Note: the PDK is modified. The flow below ran on IHP SG13G2 with a modified .lib file, in which the cells' delays, pin capacitances and power were randomly rescaled. The results are therefore not those of the original IHP SG13G2. The other PDK files (.lef, .gds, wire RC) are unchanged.

**src/rtl/sw_pkg.sv**
```systemverilog
`default_nettype none
// ============================================================================
//  Module      : sw_pkg
//  Description : Shared constants and event type for the slide-switch input
//                path (debounce sampler and its consumers).
//  Revision    : 1.0  initial release
// ============================================================================
package sw_pkg;

    localparam int SW_WIDTH               = 8;
    localparam int DEBOUNCE_CYCLES_100MHZ = 1000000;   // 10 ms at 100 MHz
    localparam int SIM_DEBOUNCE_CYCLES    = 4;

    typedef struct packed {
        logic                change;
        logic [SW_WIDTH-1:0] changed;
        logic [SW_WIDTH-1:0] rise;
        logic [SW_WIDTH-1:0] fall;
    } sw_event_t;

endpackage : sw_pkg
`default_nettype wire

```
**src/rtl/sync_2ff.sv**
```systemverilog
`default_nettype none
// ============================================================================
//  Module      : sync_2ff
//  Description : Parameterised-width two-flop synchroniser with synchronous
//                active-high reset; usable for switches and buttons alike.
//  Revision    : 1.0  initial release
// ============================================================================
module sync_2ff #(
    parameter int WIDTH = 8
) (
    input  logic             clk,
    input  logic             rst,
    input  logic [WIDTH-1:0] d,
    output logic [WIDTH-1:0] q
);

    logic [WIDTH-1:0] r_s1;
    logic [WIDTH-1:0] r_s2;

    always_ff @(posedge clk) begin
        if (rst) begin
            r_s1 <= '0;
            r_s2 <= '0;
        end else begin
            r_s1 <= d;
            r_s2 <= r_s1;
        end
    end

    assign q = r_s2;

endmodule : sync_2ff
`default_nettype wire

```
**src/rtl/sw_debounce_sampler.sv**
```systemverilog
`default_nettype none
// ============================================================================
//  Module      : sw_debounce_sampler
//  Description : Synchronises and whole-vector debounces the raw switch bus;
//                publishes the stable value plus one-cycle change/rise/fall
//                strobes. Optional macro SW_CHANGE_COUNT_EN adds change_count.
//  Revision    : 1.0  initial release
// ============================================================================
module sw_debounce_sampler
    import sw_pkg::*;
#(
    parameter int WIDTH         = SW_WIDTH,
    parameter int STABLE_CYCLES = DEBOUNCE_CYCLES_100MHZ,
    parameter int CNT_W         = $clog2(STABLE_CYCLES + 1)
) (
    input  logic             clk,
    input  logic             rst,
    input  logic [WIDTH-1:0] sw_raw,
    output logic [WIDTH-1:0] sw_stable,
    output logic             change,
    output logic [WIDTH-1:0] changed_mask,
    output logic [WIDTH-1:0] rise_mask,
    output logic [WIDTH-1:0] fall_mask
`ifdef SW_CHANGE_COUNT_EN
   ,output logic [7:0]       change_count
`endif
);

    localparam logic [CNT_W-1:0] c_cnt_max = CNT_W'(STABLE_CYCLES);
    localparam logic [CNT_W-1:0] c_cnt_acc = CNT_W'(STABLE_CYCLES - 1);

    logic [WIDTH-1:0] w_s2;
    logic [WIDTH-1:0] r_candidate;
    logic [CNT_W-1:0] r_cnt;
    logic [WIDTH-1:0] r_stable;
    logic             r_change;
    logic [WIDTH-1:0] r_changed;
    logic [WIDTH-1:0] r_rise;
    logic [WIDTH-1:0] r_fall;
    logic             w_same;
    logic             w_accept;

    sync_2ff #(
        .WIDTH (WIDTH)
    ) u_sync (
        .clk (clk),
        .rst (rst),
        .d   (sw_raw),
        .q   (w_s2)
    );

    // Accept only a candidate that differs from what is already published,
    // so a bounce that settles back to the old value stays silent.
    assign w_same   = (w_s2 == r_candidate);
    assign w_accept = w_same && (r_cnt == c_cnt_acc) && (r_candidate != r_stable);

    always_ff @(posedge clk) begin
        if (rst) begin
            r_candidate <= '0;
            r_cnt       <= '0;
            r_stable    <= '0;
            r_change    <= 1'b0;
            r_changed   <= '0;
            r_rise      <= '0;
            r_fall      <= '0;
        end else begin
            if (!w_same) begin
                r_candidate <= w_s2;
                r_cnt       <= '0;
            end else if (r_cnt < c_cnt_max) begin
                r_cnt <= r_cnt + 1'b1;
            end

            r_change <= w_accept;
            if (w_accept) begin
                r_stable  <= r_candidate;
                r_changed <= r_stable ^ r_candidate;
                r_rise    <= r_candidate & ~r_stable;
                r_fall    <= ~r_candidate & r_stable;
            end else begin
                r_changed <= '0;
                r_rise    <= '0;
                r_fall    <= '0;
            end
        end
    end

    assign sw_stable    = r_stable;
    assign change       = r_change;
    assign changed_mask = r_changed;
    assign rise_mask    = r_rise;
    assign fall_mask    = r_fall;

`ifdef SW_CHANGE_COUNT_EN
    logic [7:0] r_count;

    always_ff @(posedge clk) begin
        if (rst) begin
            r_count <= '0;
        end else if (w_accept) begin
            r_count <= r_count + 8'd1;
        end
    end

    assign change_count = r_count;
`endif

endmodule : sw_debounce_sampler
`default_nettype wire

```
**config.mk**
```make
export PLATFORM = ihp-sg13g2
export DESIGN_NAME = sw_debounce_sampler
export DESIGN_NICKNAME = d
export VERILOG_FILES = /design/src/rtl/sw_pkg.sv /design/src/rtl/sync_2ff.sv /design/src/rtl/sw_debounce_sampler.sv
export SDC_FILE = /design/constraint.sdc
export NUM_CORES = 1
export LEC_CHECK = 0
export BUFFER_PORTS_ARGS = -buffer_cell sg13g2_buf_4
export CORE_ASPECT_RATIO = 1.25
export CORE_UTILIZATION = 45
export CTS_CLUSTER_DIAMETER = 60
export DETAILED_ROUTE_END_ITERATION = 10
export GPL_TIMING_DRIVEN = 0
export LIB_FILES = /design/modified/sg13g2_stdcell_typ_1p20V_25C.lib
export PLACE_DENSITY = 0.72
export SLEW_MARGIN = 20
export SYNTH_ARGS = -nofsm -noshare
export SYNTH_HDL_FRONTEND = slang
export SYNTH_SLANG_ARGS = --single-unit
```
**constraint.sdc**
```tcl
create_clock -name clk -period 1.1 [get_ports clk]
set_input_delay 0.055 -clock clk [delete_from_list [all_inputs] [get_ports clk]]
set_output_delay 0.055 -clock clk [all_outputs]
set_load 0.01 [all_outputs]
```
**ihp-sg13g2_excerpts/config.mk**
```make
# Excerpt of ihp-sg13g2/config.mk
# The design's config.mk overrides what is set with ?=.
export DONT_USE_CELLS += \
sg13g2_lgcp_1 \
sg13g2_sighold \
sg13g2_slgcp_1 \
sg13g2_dfrbp_2
export MIN_ROUTING_LAYER    ?= Metal2
export MAX_ROUTING_LAYER    ?= Metal5
```
**ihp-sg13g2_excerpts/tech.lef**
```lef
# Excerpt of ihp-sg13g2/lef/sg13g2_tech.lef
LAYER Metal2
  TYPE ROUTING ;
  DIRECTION VERTICAL ;
  PITCH 0.48 ;
  WIDTH 0.20 ;
END Metal2
LAYER Metal3
  TYPE ROUTING ;
  DIRECTION HORIZONTAL ;
  PITCH 0.42 ;
  WIDTH 0.20 ;
END Metal3
LAYER Metal4
  TYPE ROUTING ;
  DIRECTION VERTICAL ;
  PITCH 0.48 ;
  WIDTH 0.20 ;
END Metal4
LAYER Metal5
  TYPE ROUTING ;
  DIRECTION HORIZONTAL ;
  PITCH 0.42 ;
  WIDTH 0.20 ;
END Metal5
# Excerpt of ihp-sg13g2/lef/sg13g2_stdcell.lef
SITE CoreSite
  CLASS CORE ;
  SIZE 0.48 BY 3.78 ;
END CoreSite
```
**ihp-sg13g2_excerpts/setRC.tcl**
```tcl
# Excerpt of ihp-sg13g2/setRC.tcl
# Resistance in kohm and capacitance in pF, per um of wire. Final timing uses extracted values instead.
set_layer_rc -layer Metal2 -resistance 2.53519E-03 -capacitance 1.69121E-04
set_layer_rc -layer Metal3 -resistance 1.54329E-03 -capacitance 1.82832E-04
set_layer_rc -layer Metal4 -resistance 6.31424E-04 -capacitance 1.66454E-04
set_layer_rc -layer Metal5 -resistance 6.84051E-04 -capacitance 8.57431E-05
set_wire_rc -signal -resistance 2.07259E-03 -capacitance 1.73072E-04
set_wire_rc -clock -resistance 2.48603E-03 -capacitance 1.44812E-04
```
**ihp-sg13g2_excerpts/modified/cells.lib**
```liberty
/* modified .lib (not the original values) */
/* Excerpt of the modified library that the flow read. It holds, for a selection of cell families,
   the type with the most total area after synthesis of run 1. It also covers part of the worst
   setup path after synthesis of run 1. Some of that path's arcs have their delay table, with only
   the index points near the path's slews and loads. Of an arc's conditions, only those that set its
   delay on the path are kept. Further tables are examples, with their first few index points only.
   Everything else is left out. */
/* /design/modified/sg13g2_stdcell_typ_1p20V_25C.lib (modified) */
library (sg13g2_stdcell_typ_1p20V_25C) {
  delay_model : table_lookup;
  capacitive_load_unit (1,pf);
  leakage_power_unit : "1pW";
  time_unit : "1ns";
  voltage_unit : "1V";
  nom_voltage : 1.2;
  power_lut_template (POWER_7x7ds1) {
    variable_1 : input_transition_time;
    variable_2 : total_output_net_capacitance;
  }
  lu_table_template (TIMING_DELAY_7x7ds1) {
    variable_1 : input_net_transition;
    variable_2 : total_output_net_capacitance;
  }
  power_lut_template (passive_POWER_7x1ds1) {
    variable_1 : input_transition_time;
  }
  cell (sg13g2_a21oi_1) {
    area : 9.072;
    cell_leakage_power : 133.938;
    pin (Y) {
      direction : "output";
      function : "!((A1*A2)+B1)";
    }
    pin (A1) {
      direction : "input";
      capacitance : 0.00271253;
      rise_capacitance : 0.00268733;
      fall_capacitance : 0.00273773;
    }
    pin (A2) {
      direction : "input";
      capacitance : 0.00274454;
      rise_capacitance : 0.00278624;
      fall_capacitance : 0.00270284;
    }
    pin (B1) {
      direction : "input";
      capacitance : 0.00259046;
      rise_capacitance : 0.00265392;
      fall_capacitance : 0.00252701;
    }
  }
  cell (sg13g2_a21oi_2) {
    area : 14.5152;
    pin (Y) {
      direction : "output";
      function : "!((A1*A2)+B1)";
      timing () {
        related_pin : "A2";
        timing_sense : negative_unate;
        timing_type : combinational;
        cell_rise (TIMING_DELAY_7x7ds1) {
          index_1 ("0.0186, 0.0966, 0.174");
          index_2 ("0.001, 0.0468, 0.078");
          values ( \
            "0.0474257, 0.172722, 0.256729", \
            "0.0730502, 0.203536, 0.287661", \
            "0.0879176, 0.229423, 0.314408" \
          );
        }
      }
    }
    pin (A1) {
      direction : "input";
      capacitance : 0.00523174;
      rise_capacitance : 0.0051823;
      fall_capacitance : 0.00528116;
    }
    pin (A2) {
      direction : "input";
      capacitance : 0.00547225;
      rise_capacitance : 0.00555422;
      fall_capacitance : 0.00539028;
    }
    pin (B1) {
      direction : "input";
      capacitance : 0.0050761;
      rise_capacitance : 0.00520348;
      fall_capacitance : 0.0049487;
    }
  }
  cell (sg13g2_and2_1) {
    area : 9.072;
    cell_leakage_power : 174.765;
    pin (X) {
      direction : "output";
      function : "(A*B)";
    }
    pin (A) {
      direction : "input";
      capacitance : 0.00213575;
      rise_capacitance : 0.00213727;
      fall_capacitance : 0.00213422;
    }
    pin (B) {
      direction : "input";
      capacitance : 0.00213034;
      rise_capacitance : 0.00217518;
      fall_capacitance : 0.0020855;
    }
  }
  cell (sg13g2_and4_2) {
    area : 16.3296;
    pin (X) {
      direction : "output";
      function : "(A*B*C*D)";
      timing () {
        related_pin : "C";
        timing_sense : positive_unate;
        timing_type : combinational;
        cell_rise (TIMING_DELAY_7x7ds1) {
          index_1 ("0.174, 0.3294, 0.6408");
          index_2 ("0.001, 0.0468");
          values ( \
            "0.249011, 0.364685", \
            "0.292937, 0.412307", \
            "0.361941, 0.487486" \
          );
        }
      }
    }
    pin (A) {
      direction : "input";
      capacitance : 0.00199388;
      rise_capacitance : 0.00198656;
      fall_capacitance : 0.00200122;
    }
    pin (B) {
      direction : "input";
      capacitance : 0.00209377;
      rise_capacitance : 0.00212664;
      fall_capacitance : 0.0020609;
    }
    pin (C) {
      direction : "input";
      capacitance : 0.00209193;
      rise_capacitance : 0.00213258;
      fall_capacitance : 0.00205127;
    }
    pin (D) {
      direction : "input";
      capacitance : 0.00209756;
      rise_capacitance : 0.00214612;
      fall_capacitance : 0.002049;
    }
  }
  cell (sg13g2_buf_2) {
    area : 9.072;
    cell_leakage_power : 128.897;
    pin (X) {
      direction : "output";
      function : "A";
      timing () {
        related_pin : "A";
        timing_sense : positive_unate;
        timing_type : combinational;
        cell_rise (TIMING_DELAY_7x7ds1) {
          index_1 ("0.0186, 0.0966");
          index_2 ("0.001, 0.0468, 0.078");
          values ( \
            "0.0504615, 0.113582, 0.15297", \
            "0.0841576, 0.148251, 0.187596" \
          );
        }
      }
    }
    pin (A) {
      direction : "input";
      capacitance : 0.00225256;
      rise_capacitance : 0.00229018;
      fall_capacitance : 0.00221495;
    }
  }
  cell (sg13g2_dfrbpq_1) {
    area : 48.9888;
    cell_leakage_power : 347.151;
    pin (Q) {
      direction : "output";
      function : "IQ";
      timing () {
        related_pin : "CLK";
        timing_sense : non_unate;
        timing_type : rising_edge;
        cell_rise (TIMING_DELAY_7x7ds1) {
          index_1 ("0.0186, 0.0966");
          index_2 ("0.001, 0.0234");
          values ( \
            "0.106292, 0.150658", \
            "0.13184, 0.176597" \
          );
        }
      }
    }
    pin (CLK) {
      direction : "input";
      capacitance : 0.00229883;
      rise_capacitance : 0.00246456;
      fall_capacitance : 0.00210549;
      internal_power () {
        rise_power (passive_POWER_7x1ds1) {
          index_1 ("0.0186, 0.0966, 0.174");
          values ( \
            "0.00607574, 0.00586328, 0.00587779" \
          );
        }
      }
    }
    pin (D) {
      direction : "input";
      capacitance : 0.00117828;
      rise_capacitance : 0.00116991;
      fall_capacitance : 0.00118667;
    }
    pin (RESET_B) {
      direction : "input";
      capacitance : 0.00422193;
      rise_capacitance : 0.00423017;
      fall_capacitance : 0.00421506;
    }
    ff (IQ,IQN) {
      clear : "RESET_B'";
      clocked_on : "CLK";
      next_state : "D";
    }
  }
  cell (sg13g2_inv_1) {
    area : 5.4432;
    cell_leakage_power : 39.692;
    pin (Y) {
      direction : "output";
      function : "!(A)";
      timing () {
        related_pin : "A";
        timing_sense : negative_unate;
        timing_type : combinational;
        cell_rise (TIMING_DELAY_7x7ds1) {
          index_1 ("0.0186, 0.0966, 0.174");
          index_2 ("0.001, 0.0234, 0.039");
          values ( \
            "0.0183026, 0.0755582, 0.114042", \
            "0.0354517, 0.113367, 0.153384", \
            "0.0440188, 0.143317, 0.188001" \
          );
        }
      }
    }
    pin (A) {
      direction : "input";
      capacitance : 0.00289612;
      rise_capacitance : 0.00294839;
      fall_capacitance : 0.00284387;
    }
  }
  cell (sg13g2_mux2_1) {
    area : 18.144;
    cell_leakage_power : 295.607;
    pin (X) {
      direction : "output";
      function : "(!S*A0)+(S*A1)";
      timing () {
        related_pin : "A0";
        timing_sense : positive_unate;
        timing_type : combinational;
        cell_rise (TIMING_DELAY_7x7ds1) {
          index_1 ("0.0186, 0.0966");
          index_2 ("0.001, 0.0234");
          values ( \
            "0.0730967, 0.138437", \
            "0.105955, 0.171603" \
          );
        }
      }
    }
    pin (A0) {
      direction : "input";
      capacitance : 0.002002;
      rise_capacitance : 0.00203257;
      fall_capacitance : 0.00197142;
    }
    pin (A1) {
      direction : "input";
      capacitance : 0.00207692;
      rise_capacitance : 0.00210737;
      fall_capacitance : 0.00204647;
    }
    pin (S) {
      direction : "input";
      capacitance : 0.00363622;
      rise_capacitance : 0.00366954;
      fall_capacitance : 0.0036029;
    }
  }
  cell (sg13g2_nand3_1) {
    area : 9.072;
    pin (Y) {
      direction : "output";
      function : "!(A*B*C)";
      timing () {
        related_pin : "C";
        timing_sense : negative_unate;
        timing_type : combinational;
        cell_fall (TIMING_DELAY_7x7ds1) {
          index_1 ("0.0186, 0.0966");
          index_2 ("0.001, 0.0234");
          values ( \
            "0.0571511, 0.192513", \
            "0.0828929, 0.223763" \
          );
        }
      }
    }
    pin (A) {
      direction : "input";
      capacitance : 0.00279338;
      rise_capacitance : 0.00282827;
      fall_capacitance : 0.00275849;
    }
    pin (B) {
      direction : "input";
      capacitance : 0.00291921;
      rise_capacitance : 0.00302146;
      fall_capacitance : 0.00281695;
    }
    pin (C) {
      direction : "input";
      capacitance : 0.00288979;
      rise_capacitance : 0.00300724;
      fall_capacitance : 0.00277235;
    }
  }
  cell (sg13g2_nand4_1) {
    area : 10.8864;
    cell_leakage_power : 83.3303;
    pin (Y) {
      direction : "output";
      function : "!(A*B*C*D)";
    }
    pin (A) {
      direction : "input";
      capacitance : 0.0027849;
      rise_capacitance : 0.0028154;
      fall_capacitance : 0.00275439;
    }
    pin (B) {
      direction : "input";
      capacitance : 0.00292003;
      rise_capacitance : 0.00301377;
      fall_capacitance : 0.00282628;
    }
    pin (C) {
      direction : "input";
      capacitance : 0.0029382;
      rise_capacitance : 0.00304427;
      fall_capacitance : 0.00283213;
    }
    pin (D) {
      direction : "input";
      capacitance : 0.00290936;
      rise_capacitance : 0.00302763;
      fall_capacitance : 0.0027911;
    }
  }
  cell (sg13g2_nor2_1) {
    area : 7.2576;
    cell_leakage_power : 86.2404;
    pin (Y) {
      direction : "output";
      function : "!(A+B)";
      internal_power () {
        related_pin : "B";
        rise_power (POWER_7x7ds1) {
          index_1 ("0.0186, 0.0966, 0.174");
          index_2 ("0.001, 0.0234");
          values ( \
            "0.00128822, 0.00152917", \
            "0.00124011, 0.00138309", \
            "0.00132898, 0.00137033" \
          );
        }
      }
    }
    pin (A) {
      direction : "input";
      capacitance : 0.00304068;
      rise_capacitance : 0.00301218;
      fall_capacitance : 0.00306918;
    }
    pin (B) {
      direction : "input";
      capacitance : 0.00291906;
      rise_capacitance : 0.00299277;
      fall_capacitance : 0.00284534;
    }
  }
  cell (sg13g2_nor4_2) {
    area : 21.7728;
    pin (Y) {
      direction : "output";
      function : "!(A+B+C+D)";
      timing () {
        related_pin : "C";
        timing_sense : negative_unate;
        timing_type : combinational;
        cell_rise (TIMING_DELAY_7x7ds1) {
          index_1 ("0.0966, 0.174");
          index_2 ("0.001, 0.0468, 0.078");
          values ( \
            "0.109407, 0.372998, 0.548748", \
            "0.124526, 0.396071, 0.572048" \
          );
        }
      }
    }
    pin (A) {
      direction : "input";
      capacitance : 0.00575888;
      rise_capacitance : 0.00569235;
      fall_capacitance : 0.0058254;
    }
    pin (B) {
      direction : "input";
      capacitance : 0.00571716;
      rise_capacitance : 0.00569981;
      fall_capacitance : 0.0057345;
    }
    pin (C) {
      direction : "input";
      capacitance : 0.00567206;
      rise_capacitance : 0.00570015;
      fall_capacitance : 0.00564397;
    }
    pin (D) {
      direction : "input";
      capacitance : 0.00553397;
      rise_capacitance : 0.00571868;
      fall_capacitance : 0.00534926;
    }
  }
  cell (sg13g2_o21ai_1) {
    area : 9.072;
    cell_leakage_power : 93.7136;
    pin (Y) {
      direction : "output";
      function : "!((A1+A2)*B1)";
      timing () {
        related_pin : "A1";
        timing_sense : negative_unate;
        timing_type : combinational;
        cell_rise (TIMING_DELAY_7x7ds1) {
          index_1 ("0.0186, 0.0966, 0.174");
          index_2 ("0.001, 0.0234");
          values ( \
            "0.0761993, 0.254935", \
            "0.108697, 0.291876", \
            "0.129828, 0.323492" \
          );
        }
      }
    }
    pin (A1) {
      direction : "input";
      capacitance : 0.00343898;
      rise_capacitance : 0.00353346;
      fall_capacitance : 0.0033445;
    }
    pin (A2) {
      direction : "input";
      capacitance : 0.00340741;
      rise_capacitance : 0.00359809;
      fall_capacitance : 0.00321673;
    }
    pin (B1) {
      direction : "input";
      capacitance : 0.00327382;
      rise_capacitance : 0.00336561;
      fall_capacitance : 0.00318203;
    }
  }
  cell (sg13g2_or3_1) {
    area : 12.7008;
    cell_leakage_power : 107.292;
    pin (X) {
      direction : "output";
      function : "(A+B+C)";
      timing () {
        related_pin : "A";
        timing_sense : positive_unate;
        timing_type : combinational;
        cell_rise (TIMING_DELAY_7x7ds1) {
          index_1 ("0.0186, 0.0966");
          index_2 ("0.001, 0.0234");
          values ( \
            "0.071012, 0.145417", \
            "0.115986, 0.190825" \
          );
        }
      }
    }
    pin (A) {
      direction : "input";
      capacitance : 0.0025164;
      rise_capacitance : 0.00252667;
      fall_capacitance : 0.00250615;
    }
    pin (B) {
      direction : "input";
      capacitance : 0.0024518;
      rise_capacitance : 0.00248745;
      fall_capacitance : 0.00241615;
    }
    pin (C) {
      direction : "input";
      capacitance : 0.00233099;
      rise_capacitance : 0.00242441;
      fall_capacitance : 0.00223758;
    }
  }
  cell (sg13g2_tiehi) {
    area : 7.2576;
    cell_leakage_power : 72.5826;
    pin (L_HI) {
      direction : "output";
      function : "1";
    }
  }
  cell (sg13g2_xnor2_1) {
    area : 14.5152;
    cell_leakage_power : 241.511;
    pin (Y) {
      direction : "output";
      function : "!(A^B)";
      internal_power () {
        related_pin : "B";
        rise_power (POWER_7x7ds1) {
          index_1 ("0.0186, 0.0966, 0.174");
          index_2 ("0.001, 0.0234");
          values ( \
            "0.0047728, 0.00475296", \
            "0.00457048, 0.00466507", \
            "0.00457383, 0.00467344" \
          );
        }
      }
    }
    pin (A) {
      direction : "input";
      capacitance : 0.00489096;
      rise_capacitance : 0.00491983;
      fall_capacitance : 0.00486208;
    }
    pin (B) {
      direction : "input";
      capacitance : 0.00442683;
      rise_capacitance : 0.00444536;
      fall_capacitance : 0.0044083;
    }
  }
  cell (sg13g2_xor2_1) {
    area : 14.5152;
    pin (X) {
      direction : "output";
      function : "(A^B)";
      timing () {
        related_pin : "B";
        timing_sense : positive_unate;
        timing_type : combinational;
        when : "!A";
        cell_fall (TIMING_DELAY_7x7ds1) {
          index_1 ("0.0186, 0.0966, 0.174");
          index_2 ("0.001, 0.0234");
          values ( \
            "0.0712488, 0.124851", \
            "0.0987166, 0.15359", \
            "0.117421, 0.173675" \
          );
        }
      }
    }
    pin (A) {
      direction : "input";
      capacitance : 0.00499838;
      rise_capacitance : 0.00505788;
      fall_capacitance : 0.00493889;
    }
    pin (B) {
      direction : "input";
      capacitance : 0.00446798;
      rise_capacitance : 0.00453859;
      fall_capacitance : 0.00439737;
    }
  }
}
```
# results with the modified .lib
* Cells and area after synthesis of run 1, for the excerpt's cell types
Cells by type:
- dfrbpq_1 | count 77, total area 3772.1 µm²
- xnor2_1 | count 19, total area 275.8 µm²
- nor2_1 | count 34, total area 246.8 µm²
- xor2_1 | count 15, total area 217.7 µm²
- mux2_1 | count 8, total area 145.2 µm²
- nand4_1 | count 13, total area 141.5 µm²
- inv_1 | count 21, total area 114.3 µm²
- nand3_1 | count 9, total area 81.6 µm²
- buf_2 | count 6, total area 54.4 µm²
- a21oi_1 | count 5, total area 45.4 µm²
- nor4_2 | count 2, total area 43.5 µm²
- and2_1 | count 3, total area 27.2 µm²
- o21ai_1 | count 2, total area 18.1 µm²
- and4_2 | count 1, total area 16.3 µm²
- a21oi_2 | count 1, total area 14.5 µm²
- or3_1 | count 1, total area 12.7 µm²
- tiehi | count 1, total area 7.3 µm²
- types not in the excerpt (9) | count 62, total area 547.9 µm²
- total | count 280, total area 5782.5 µm²

* Slew, load and delay along the worst setup path after synthesis of run 1
OpenSTA, ideal clock, no wires.
Start of the path: path type register to register, clock arrival at the launching flip-flop 0.0000 ns
Arcs:
- dfrbpq_1 | timing arc CLK to Q, edge in and out rise to rise, input transition 0.0000 ns, fanout 5, load capacitance 0.0162 pF, arc delay 0.1303 ns, output arrival 0.1303 ns
- nand4_1 | timing arc B to Y, edge in and out rise to fall, input transition 0.0514 ns, fanout 2, load capacitance 0.0087 pF, arc delay 0.1440 ns, output arrival 0.2743 ns
- nor4_2 | timing arc C to Y, edge in and out fall to rise, input transition 0.1346 ns, fanout 6, load capacitance 0.0173 pF, arc delay 0.2118 ns, output arrival 0.4861 ns
- and4_2 | timing arc C to X, edge in and out rise to rise, input transition 0.2009 ns, fanout 4, load capacitance 0.0135 pF, arc delay 0.2883 ns, output arrival 0.7744 ns
- nand3_1 | timing arc C to Y, edge in and out rise to fall, input transition 0.0738 ns, fanout 1, load capacitance 0.0044 pF, arc delay 0.0965 ns, output arrival 0.8709 ns
- xor2_1 | timing arc B to X, edge in and out fall to fall, input transition 0.0662 ns, fanout 1, load capacitance 0.0054 pF, arc delay 0.0987 ns, output arrival 0.9696 ns
- a21oi_2 | timing arc A2 to Y, edge in and out fall to rise, input transition 0.0525 ns, fanout 1, load capacitance 0.0012 pF, arc delay 0.0590 ns, output arrival 1.0286 ns
End of the path: data arrival time 1.0286 ns, data required time 1.0168 ns, path slack -0.0118 ns

# results with the modified .lib
==> out/results.ini, run 1 <==
[die]
rows=33
coreArea_um2=12600
fp.dieW_um=136
dieArea_um2=22100
ios=43
taps=0
die_h_um=162
initial_utilization_pct=46.0

[timing]
period_share_pct=103
drv_slew=0
grt_setup_unrepaired=true
hold_violations=0
finalHoldWorstSlack_ns=0.186
slew_headroom_pct=93.5
final.setup.worst_slack_ns=-0.0332
fin_tns_setup_ns=-0.114
setup_viol=12
fanout_violations=1
period_minus_slack_ns=1.13
tightest_slew_ns=0.163
max_freq_mhz=882
skew_ns=0.00595

[synthesis]
ys_top_cells_by_area=dfrbpq_1 65%, xnor2_1 4.8%, nor2_1 4.3%
synthDistinctLibCells=26
syn_area_um2=5780
syn-instance-count=280
synth_top_cell_area_share_pct=65.2
avgSynthCellArea_um2=20.7
synth.largest_area_cell=dfrbpq_1
synth-seq-area-share_pct=65.2
ys.warnings.count=1
ys_seq_elements=77

[route]
drt-total-wl_um=8710
viasPerCell=4.75
initialDrtViolationCount=74
vias=2219
ant_nets=0
dr.pass1.iters=4
wl_per_cell_um=18.6
drc=0

[clock_tree]
cts.clk_slew.worst_paths_ns=0.03
cts_tree=built
cts_root_buffer=buf_4
clkSinkCount=77
cts-buffers-inserted=17
clock_latency_ns=0.28
cts_buffer_depth=2
htreeDepth=4

[finish]
final_area_um2=8160
layout-drive-gt1-share_pct=25.1
fin_nets=476
postLayoutCoreUtil_pct=64.9
final_common_cell=tiehi
area_growth_pct=41.0
final_cell_mix=77 x tiehi, 61 x dfrbpq_1, 43 x buf_4
post_layout_nonfiller_instances=467
diodes=0

[hold_path]
hold_class=reg2reg
hold_depth=1
holdPathEnd=u_sync.q[5]$_SDFF_PP0_
min_from=u_sync.r_s1[5]$_SDFF_PP0_

[power]
power.total_mw=3.80
irDropWorstVdd_mv=5.45
power.density_nw_per_um2=466
power_leakage_nw=368

[place]
placed_area_um2=6990
dp.cells=406
hpwlAfterDp_um=6010
place_ws_ns=-0.306
place_congestion=0.454
io_buffers=41

[status]
outcome=finished with violations
violations=fanout limit, setup timing

[setup_path]
crit_path_end_kind=flop
arrival_ns=1.32
critical_path.max_fanout=5
crit_path_cell_trace=nand4_1 -> nor4_2 -> buf_1 -> nand3_1 -> buf_1 -> o21ai_1 -> a21oi_1
crit_top_cell=buf_1
r2r_cells=7
crit_slowest_cell=nor4_2
cp.required_ns=1.29
max_stage_delay_ns=0.18
reg2reg_from=r_cnt[2]$_SDFFE_PP0N_
reg2reg_to=r_cnt[14]$_SDFFE_PP0N_
critical_path_class=reg2reg
rrSetupSlack_ns=-0.03
worstSetupStartpointType=flop

[grt]
grt_first_pass_wirelength_um=13600
grt_pass1_vias=2295
antenna_found_initial=0
overflow=0
grt_max_degree=17
grt.total_usage_pct=5.60

[job]
drv_cap=0

-- cell type report --
| type | instances | area [um^2] |
|---|---|---|
| clock buffers | 20 | 419 |
| multi-input cells | 168 | 1910 |
| tie cells | 77 | 559 |
| flip-flops and latches | 77 | 3800 |
| inverters | 21 | 114 |
| repair buffers | 92 | 1190 |
| fillers | 600 | 4420 |
| plain buffers | 12 | 156 |
-- kinds of logic after synthesis --
kind of cell	Yosys count	share of synthesized area (%)
buffers and inverters	34	3.80
AND/OR/NAND/NOR	118	18.4
flip-flops	77	65.2
multiplexers	8	2.51
other	1	0.126
AO/OA/AOI/OAI	8	1.35
XOR/XNOR	34	8.53
-- Yosys cell counts, drive strengths merged --
master and instances:
buf 13, or3 1, nand3b 1, and4 2, xnor2 19, or2 1
a21oi 6, and2 3, nand4 13, inv 21, nor2b 24, nand2b 2
nor2 34, xor2 15, nand2 7, nand3 9, nor3 18, mux2 8
nor4 3, tiehi 1, o21ai 2, dfrbpq 77
-- what timing repair did --
| item | 4_1_cts | 5_1_grt |
|---|---|---|
| setup endpoints to repair | 52 | 51 |
| setup buffers | 16 | 17 |
| hold buffers | 9 | 0 |
| hold endpoints to repair | 10 | 0 |
| pin swaps | 13 | 24 |
| gates resized for setup | 38 | 26 |
-- flip-flops by register name, summed over array words and instances, names as in the netlist --
name and cells:
change 1, changed_mask 8, r_candidate 8, fall_mask 8
r_cnt 20, u_sync.q 8, u_sync.r_s1 8, sw_stable 8
rise_mask 8
-- how the worst max path moves through the flow --
| stage | start | endpoint | slack [ns] | cells after the start |
|---|---|---|---|---|
| floorplan | r_cnt[1]$_SDFFE_PP0N_ | r_cnt[18]$_SDFFE_PP0N_ | 0.02 | 6 |
| global placement | r_cnt[1]$_SDFFE_PP0N_ | r_cnt[18]$_SDFFE_PP0N_ | -0.12 | 6 |
| detailed placement | r_cnt[10]$_SDFFE_PP0N_ | r_cnt[5]$_SDFFE_PP0N_ | -0.31 | 10 |
| CTS | r_cnt[2]$_SDFFE_PP0N_ | fall_mask[3]$_SDFF_PP0_ | -0.01 | 9 |
| global route | r_cnt[10]$_SDFFE_PP0N_ | r_cnt[14]$_SDFFE_PP0N_ | -0.11 | 9 |
| finish | r_cnt[2]$_SDFFE_PP0N_ | r_cnt[14]$_SDFFE_PP0N_ | -0.03 | 7 |
-- routing by layer --
layer | wire length, um | global-route usage, % | vias to the layer above
Metal5 | 0 | 0 | -
Metal4 | 169 | 0.124 | 0
Metal3 | 3480 | 8.46 | 27
Metal2 | 5050 | 14.4 | 924
Metal1 | - | - | 1268
-- critical path, delay by kind of cell (launching register included) --
kind | cells | cell delay (ns)
compound gates | 2 | 0.16
buf+inv | 2 | 0.25
flops | 1 | 0.13
simple gates | 3 | 0.50
-- power by group --
part / total (mW) / internal [mW] / switching (mW)
logic: 0.141 / 0.0606 / 0.0804
clock network: 1.54 / 0.922 / 0.613
registers: 2.12 / 2.11 / 0.0130
No activity file was read; power rests on OpenSTA's default activity.
==> inputs of run 2 (changes only) <==
--- a/config.mk
+++ b/config.mk
@@ -6,7 +6,7 @@
 export NUM_CORES = 1
 export LEC_CHECK = 0
 export BUFFER_PORTS_ARGS = -buffer_cell sg13g2_buf_4
-export CORE_ASPECT_RATIO = 1.25
+export CORE_ASPECT_RATIO = 0.6
 export CORE_UTILIZATION = 45
 export CTS_CLUSTER_DIAMETER = 60
 export DETAILED_ROUTE_END_ITERATION = 10
# results with the modified .lib
==> out/results.ini, run 2 (synthesized netlist as in run 1, its figures left out) <==
[setup_path]
reg2reg_to=rise_mask[7]$_SDFF_PP0_
r2r_cells=9
crit_path_end_kind=flop
reg2reg_from=r_cnt[5]$_SDFFE_PP0N_
worstSetupStartpointType=flop
rrSetupSlack_ns=-0.11
critical_path_class=reg2reg
arrival_ns=1.36
cp.required_ns=1.25
critical_path.max_fanout=5

[power]
power_leakage_nw=316
seqPwrFrac_pct=44.2
clkPwrFrac_pct=53.0
irDropWorstVdd_mv=4.54
p_sw_share_pct=17.8
power_switching_mw=0.857
internal-power_mw=3.96
power.total_mw=4.82
p_comb_share_pct=2.9
power.density_nw_per_um2=564

[clock_tree]
cts_buffer_depth=2
cts-buffers-inserted=17
cts_root_buffer=buf_8
cts_tree=built
htreeDepth=4
clkSinkCount=77
clock_latency_ns=0.24
cts.clk_slew.worst_paths_ns=0.02

[die]
initial_utilization_pct=47.7
dieArea_um2=22300
ios=43
taps=0
coreArea_um2=12100
rows=22
die_h_um=123
fp.dieW_um=181

[timing]
period_minus_slack_ns=1.21
tightest_slew_ns=0.188
fin_tns_setup_ns=-2.32
max_freq_mhz=823
skew_ns=0.00283
setup_viol=40
fanout_violations=1
period_share_pct=110
drv_slew=0
final.setup.worst_slack_ns=-0.114
grt_setup_unrepaired=true
finalHoldWorstSlack_ns=0.187
hold_violations=0
slew_headroom_pct=92.5

[finish]
final_area_um2=8550
nFillCells=519
multi_input_area_um2=1920
diodes=0
layout-drive-gt1-share_pct=23.4
post_layout_nonfiller_instances=474
register_area_um2=3790
final_cell_mix=77 x tiehi, 69 x dfrbpq_1, 44 x buf_1
area_growth_pct=47.8
largest_reg_flops=20
final_common_cell=tiehi
postLayoutCoreUtil_pct=70.4
top_register=r_cnt
fin_nets=483

[grt]
grt.total_usage_pct=5.93
antenna_found_initial=0
grt_pass1_vias=2375
grt_first_pass_wirelength_um=14700
grt_max_degree=17
overflow=0

[route]
drc=0
viasPerCell=4.91
dr.pass1.iters=5
drt-total-wl_um=9840
ant_nets=0
initialDrtViolationCount=84
wl_per_cell_um=20.8
vias=2329

[hold_path]
hold_class=reg2reg
min_from=u_sync.r_s1[6]$_SDFF_PP0_
holdPathEnd=u_sync.q[6]$_SDFF_PP0_
hold_depth=1

[place]
place_congestion=0.500
place_ws_ns=-0.344
io_buffers=41
placed_area_um2=6990
dp.cells=406
hpwlAfterDp_um=6670

[status]
violations=fanout limit, setup timing
outcome=finished with violations

[job]
drv_cap=0

[run 2: cell count changes in the layout (fill, tap and decap cells not counted)]
cell / change
buf_1: +5
buf_16: +16
nor3_2: +1
buf_8: -16
dfrbpq_1: +8
nor3_1: -1
a21oi_1: -2
dfrbpq_2: -8
nand2_1: +3
buf_4: -1
buf_2: +3
a21oi_2: +2
nand2_2: -3
[run 2: cell type report]
| cell class | instances | share of cell area, % |
|---|---|---|
| Inverter | 21 | 1.34 |
| Multi-Input combinational cell | 168 | 22.5 |
| Tie cell | 77 | 6.54 |
| Sequential cell | 77 | 44.3 |
| Timing Repair Buffer | 99 | 14.4 |
| Clock buffer | 20 | 9.09 |
| Buffer | 12 | 1.80 |
[run 2: worst max-delay path by stage]
stage / depth (start not counted) / slack [ns] / startpoint / endpoint
2_1_floorplan: 6 / 0.02 / r_cnt[1]$_SDFFE_PP0N_ / r_cnt[18]$_SDFFE_PP0N_
3_3_place_gp: 8 / -0.19 / r_cnt[1]$_SDFFE_PP0N_ / rise_mask[2]$_SDFF_PP0_
3_5_place_dp: 9 / -0.34 / r_cnt[1]$_SDFFE_PP0N_ / rise_mask[5]$_SDFF_PP0_
4_1_cts: 9 / -0.04 / r_cnt[0]$_SDFFE_PP0N_ / sw_stable[4]$_SDFFE_PP0P_
5_1_grt: 9 / -0.23 / r_cnt[5]$_SDFFE_PP0N_ / rise_mask[7]$_SDFF_PP0_
6_report: 9 / -0.11 / r_cnt[5]$_SDFFE_PP0N_ / rise_mask[7]$_SDFF_PP0_
[run 2: per-layer routing]
layer   part of all wire (%)  global-route usage, %  vias to the layer above  wire (um)
Metal5                     0                      0                        -          0
Metal1                     -                      -                     1293          -
Metal3                    47                   10.5                       48       4580
Metal2                    51                   13.5                      988       5050
Metal4                   2.1                      0                        0        205
[run 2: what timing repair did]
action,in CTS,in global routing
endpoints found under the hold margin,9,0
gates cloned,0,0
resized for setup,34,21
endpoints found under the setup margin,51,50
hold buffers,9,0
setup buffers,24,19
pin swaps,12,23
[run 2: power groups by stage]
stage / logic, mW / clock network [mW] / registers [mW]
6_report: 0.139 / 2.55 / 2.13
5_1_grt: 0.159 / 2.70 / 2.13
4_1_cts: 0.129 / 2.60 / 2.13
3_5_place_dp: 0.107 / 0 / 2.14
3_3_place_gp: 0.0997 / 0 / 2.14
2_1_floorplan: 0.0734 / 0 / 2.14
[run 2: worst max-delay path: stages, from the launching register on]
cell and delay (ns):
dfrbpq_1 0.15, and2_1 0.17, nand3_1 0.15, nor4_2 0.15, buf_1 0.10, nand3b_1 0.08
buf_2 0.09, buf_1 0.07, buf_8 0.07, nor3_2 0.10
==> inputs of run 3 (changes only) <==
--- a/config.mk
+++ b/config.mk
@@ -10,9 +10,10 @@
 export CORE_UTILIZATION = 45
 export CTS_CLUSTER_DIAMETER = 60
 export DETAILED_ROUTE_END_ITERATION = 10
+export GPL_ROUTABILITY_DRIVEN = 0
 export GPL_TIMING_DRIVEN = 0
 export LIB_FILES = /design/modified/sg13g2_stdcell_typ_1p20V_25C.lib
-export PLACE_DENSITY = 0.72
+export PLACE_DENSITY = 0.71
 export SLEW_MARGIN = 20
 export SYNTH_ARGS = -nofsm -noshare
 export SYNTH_HDL_FRONTEND = slang
# results with the modified .lib
==> out/results.ini, run 3 (synthesized netlist as in run 1, its figures left out) <==
[die]
fp.dieW_um=181
die_h_um=123
dieArea_um2=22300
taps=0
ios=43
rows=22
coreArea_um2=12100
initial_utilization_pct=47.7

[route]
drc=0
metal4_wirelength_um=160
wl_per_cell_um=21.5
vias=2313
initialDrtViolationCount=54
viasPerCell=4.90
ant_nets=0
drt-total-wl_um=10200
wl_metal2_um=5240
metal3_length_um=4750
dr.pass1.iters=4

[power]
power_leakage_nw=310
p_sw_share_pct=18.2
seqPwrFrac_pct=44.0
irDropWorstVdd_mv=7.22
clkPwrFrac_pct=53.2
power.density_nw_per_um2=560
p_comb_share_pct=2.8
internal-power_mw=3.96
power_switching_mw=0.880

[setup_path]
max_stage_delay_ns=0.21
crit_slowest_cell=and4_1
worstSetupStartpointType=flop
crit_path_cell_trace=and4_1 -> nand3_1 -> nor4_2 -> nand3b_1 -> buf_2 -> buf_8 -> buf_8 -> buf_8 -> nor3_2
cp.required_ns=1.25
crit_path_end_kind=flop
crit_top_cell=buf_8
critical_path.max_fanout=4
arrival_ns=1.33
critical_path_class=reg2reg

[place]
dp.cells=406
io_buffers=41
hpwlAfterDp_um=6820

[grt]
antenna_found_initial=0
use_metal4_pct=0
overflow=0
grt_max_degree=17
grt_pass1_vias=2305
grt.total_usage_pct=6.04
grt.busiest_layer=Metal2
use_metal2_pct=13.7
grt_first_pass_wirelength_um=15000
grtUsagemetal3_pct=10.8

[timing]
period_share_pct=107
drv_slew=0
skew_ns=0.00991
final.setup.worst_slack_ns=-0.0739
hold_violations=0
tightest_slew_ns=0.187
fanout_violations=1
setup_viol=30
finalHoldWorstSlack_ns=0.180
max_freq_mhz=852
grt_setup_unrepaired=true
period_minus_slack_ns=1.17
slew_headroom_pct=92.6

[finish]
layout-drive-gt1-share_pct=25.8
final_cell_mix=77 x tiehi, 64 x dfrbpq_1, 41 x buf_4
top_register=r_cnt
post_layout_nonfiller_instances=472
largest_reg_flops=20
final_common_cell=tiehi
fin_nets=481
area_growth_pct=49.4
diodes=0

[clock_tree]
cts-buffers-inserted=17
clkSinkCount=77
cts.clk_slew.worst_paths_ns=0.02
cts_root_buffer=buf_8
htreeDepth=4
clock_latency_ns=0.24
cts_buffer_depth=2
cts_tree=built

[hold_path]
hold_class=reg2reg

[status]
violations=fanout limit, setup timing
outcome=finished with violations

[job]
drv_cap=0

[run 3: cell types whose count changed in the layout (fill, tap and decap cells not counted), sizes merged]
cell	change
buf	-2
[run 3: area by class of cell]
class	count	area [um^2]
plain buffers	12	178
clock buffers	20	777
fillers	514	3500
inverters	21	114
multi-input cells	168	1930
flip-flops and latches	77	3800
tie cells	77	559
repair buffers	97	1290
[run 3: through the flow]
stage	power (mW)	setup TNS, ns	cell area (um^2)	utilization, %	worst slack [ns]
final	4.84	-0.967	8640	71.2	-0.0739
after global routing	5.02	-5.58	8640	71.2	-0.191
after CTS	4.88	-0.245	8190	67.5	-0.0301
after detailed placement	2.25	-7.99	6990	57.6	-0.339
after global placement	2.24	-3.70	6930	57.1	-0.188
after floorplan	2.21	0	6330	-	0.0166
[run 3: final timing paths]
path	slack (ns)	from	cells after the start	to
min	0.18	u_sync.r_s1[3]$_SDFF_PP0_	1	u_sync.q[3]$_SDFF_PP0_
min reg2reg	0.18	u_sync.r_s1[3]$_SDFF_PP0_	1	u_sync.q[3]$_SDFF_PP0_
max reg2reg	-0.07	r_cnt[3]$_SDFFE_PP0N_	9	fall_mask[5]$_SDFF_PP0_
max	-0.07	r_cnt[3]$_SDFFE_PP0N_	9	fall_mask[5]$_SDFF_PP0_
[run 3: worst max-delay path: cells and delay by family, from the launching register on]
family / cells / cell delay [ns]
AND/OR/NAND/NOR: 5 / 0.65
buffers and inverters: 4 / 0.31
flip-flops: 1 / 0.13
[run 3: per-layer routing]
metal	share of wire [%]	vias to the layer above
Metal5	0	-
Metal4	1.6	0
Metal1	-	1281
Metal3	47	34
Metal2	52	998
[run 3: power groups by stage]
stage | registers [mW] | logic (mW) | clock network (mW)
2_1_floorplan | 2.14 | 0.0734 | 0
3_3_place_gp | 2.14 | 0.0998 | 0
3_5_place_dp | 2.14 | 0.107 | 0
4_1_cts | 2.13 | 0.125 | 2.63
5_1_grt | 2.13 | 0.156 | 2.73
6_report | 2.13 | 0.135 | 2.58
[run 3: timing repair]
action | CTS | global route
hold buffers | 9 | 0
resized for setup | 32 | 39
hold endpoints to repair | 10 | 0
pin swaps | 11 | 30
setup buffers | 10 | 29
setup endpoints to repair | 51 | 50
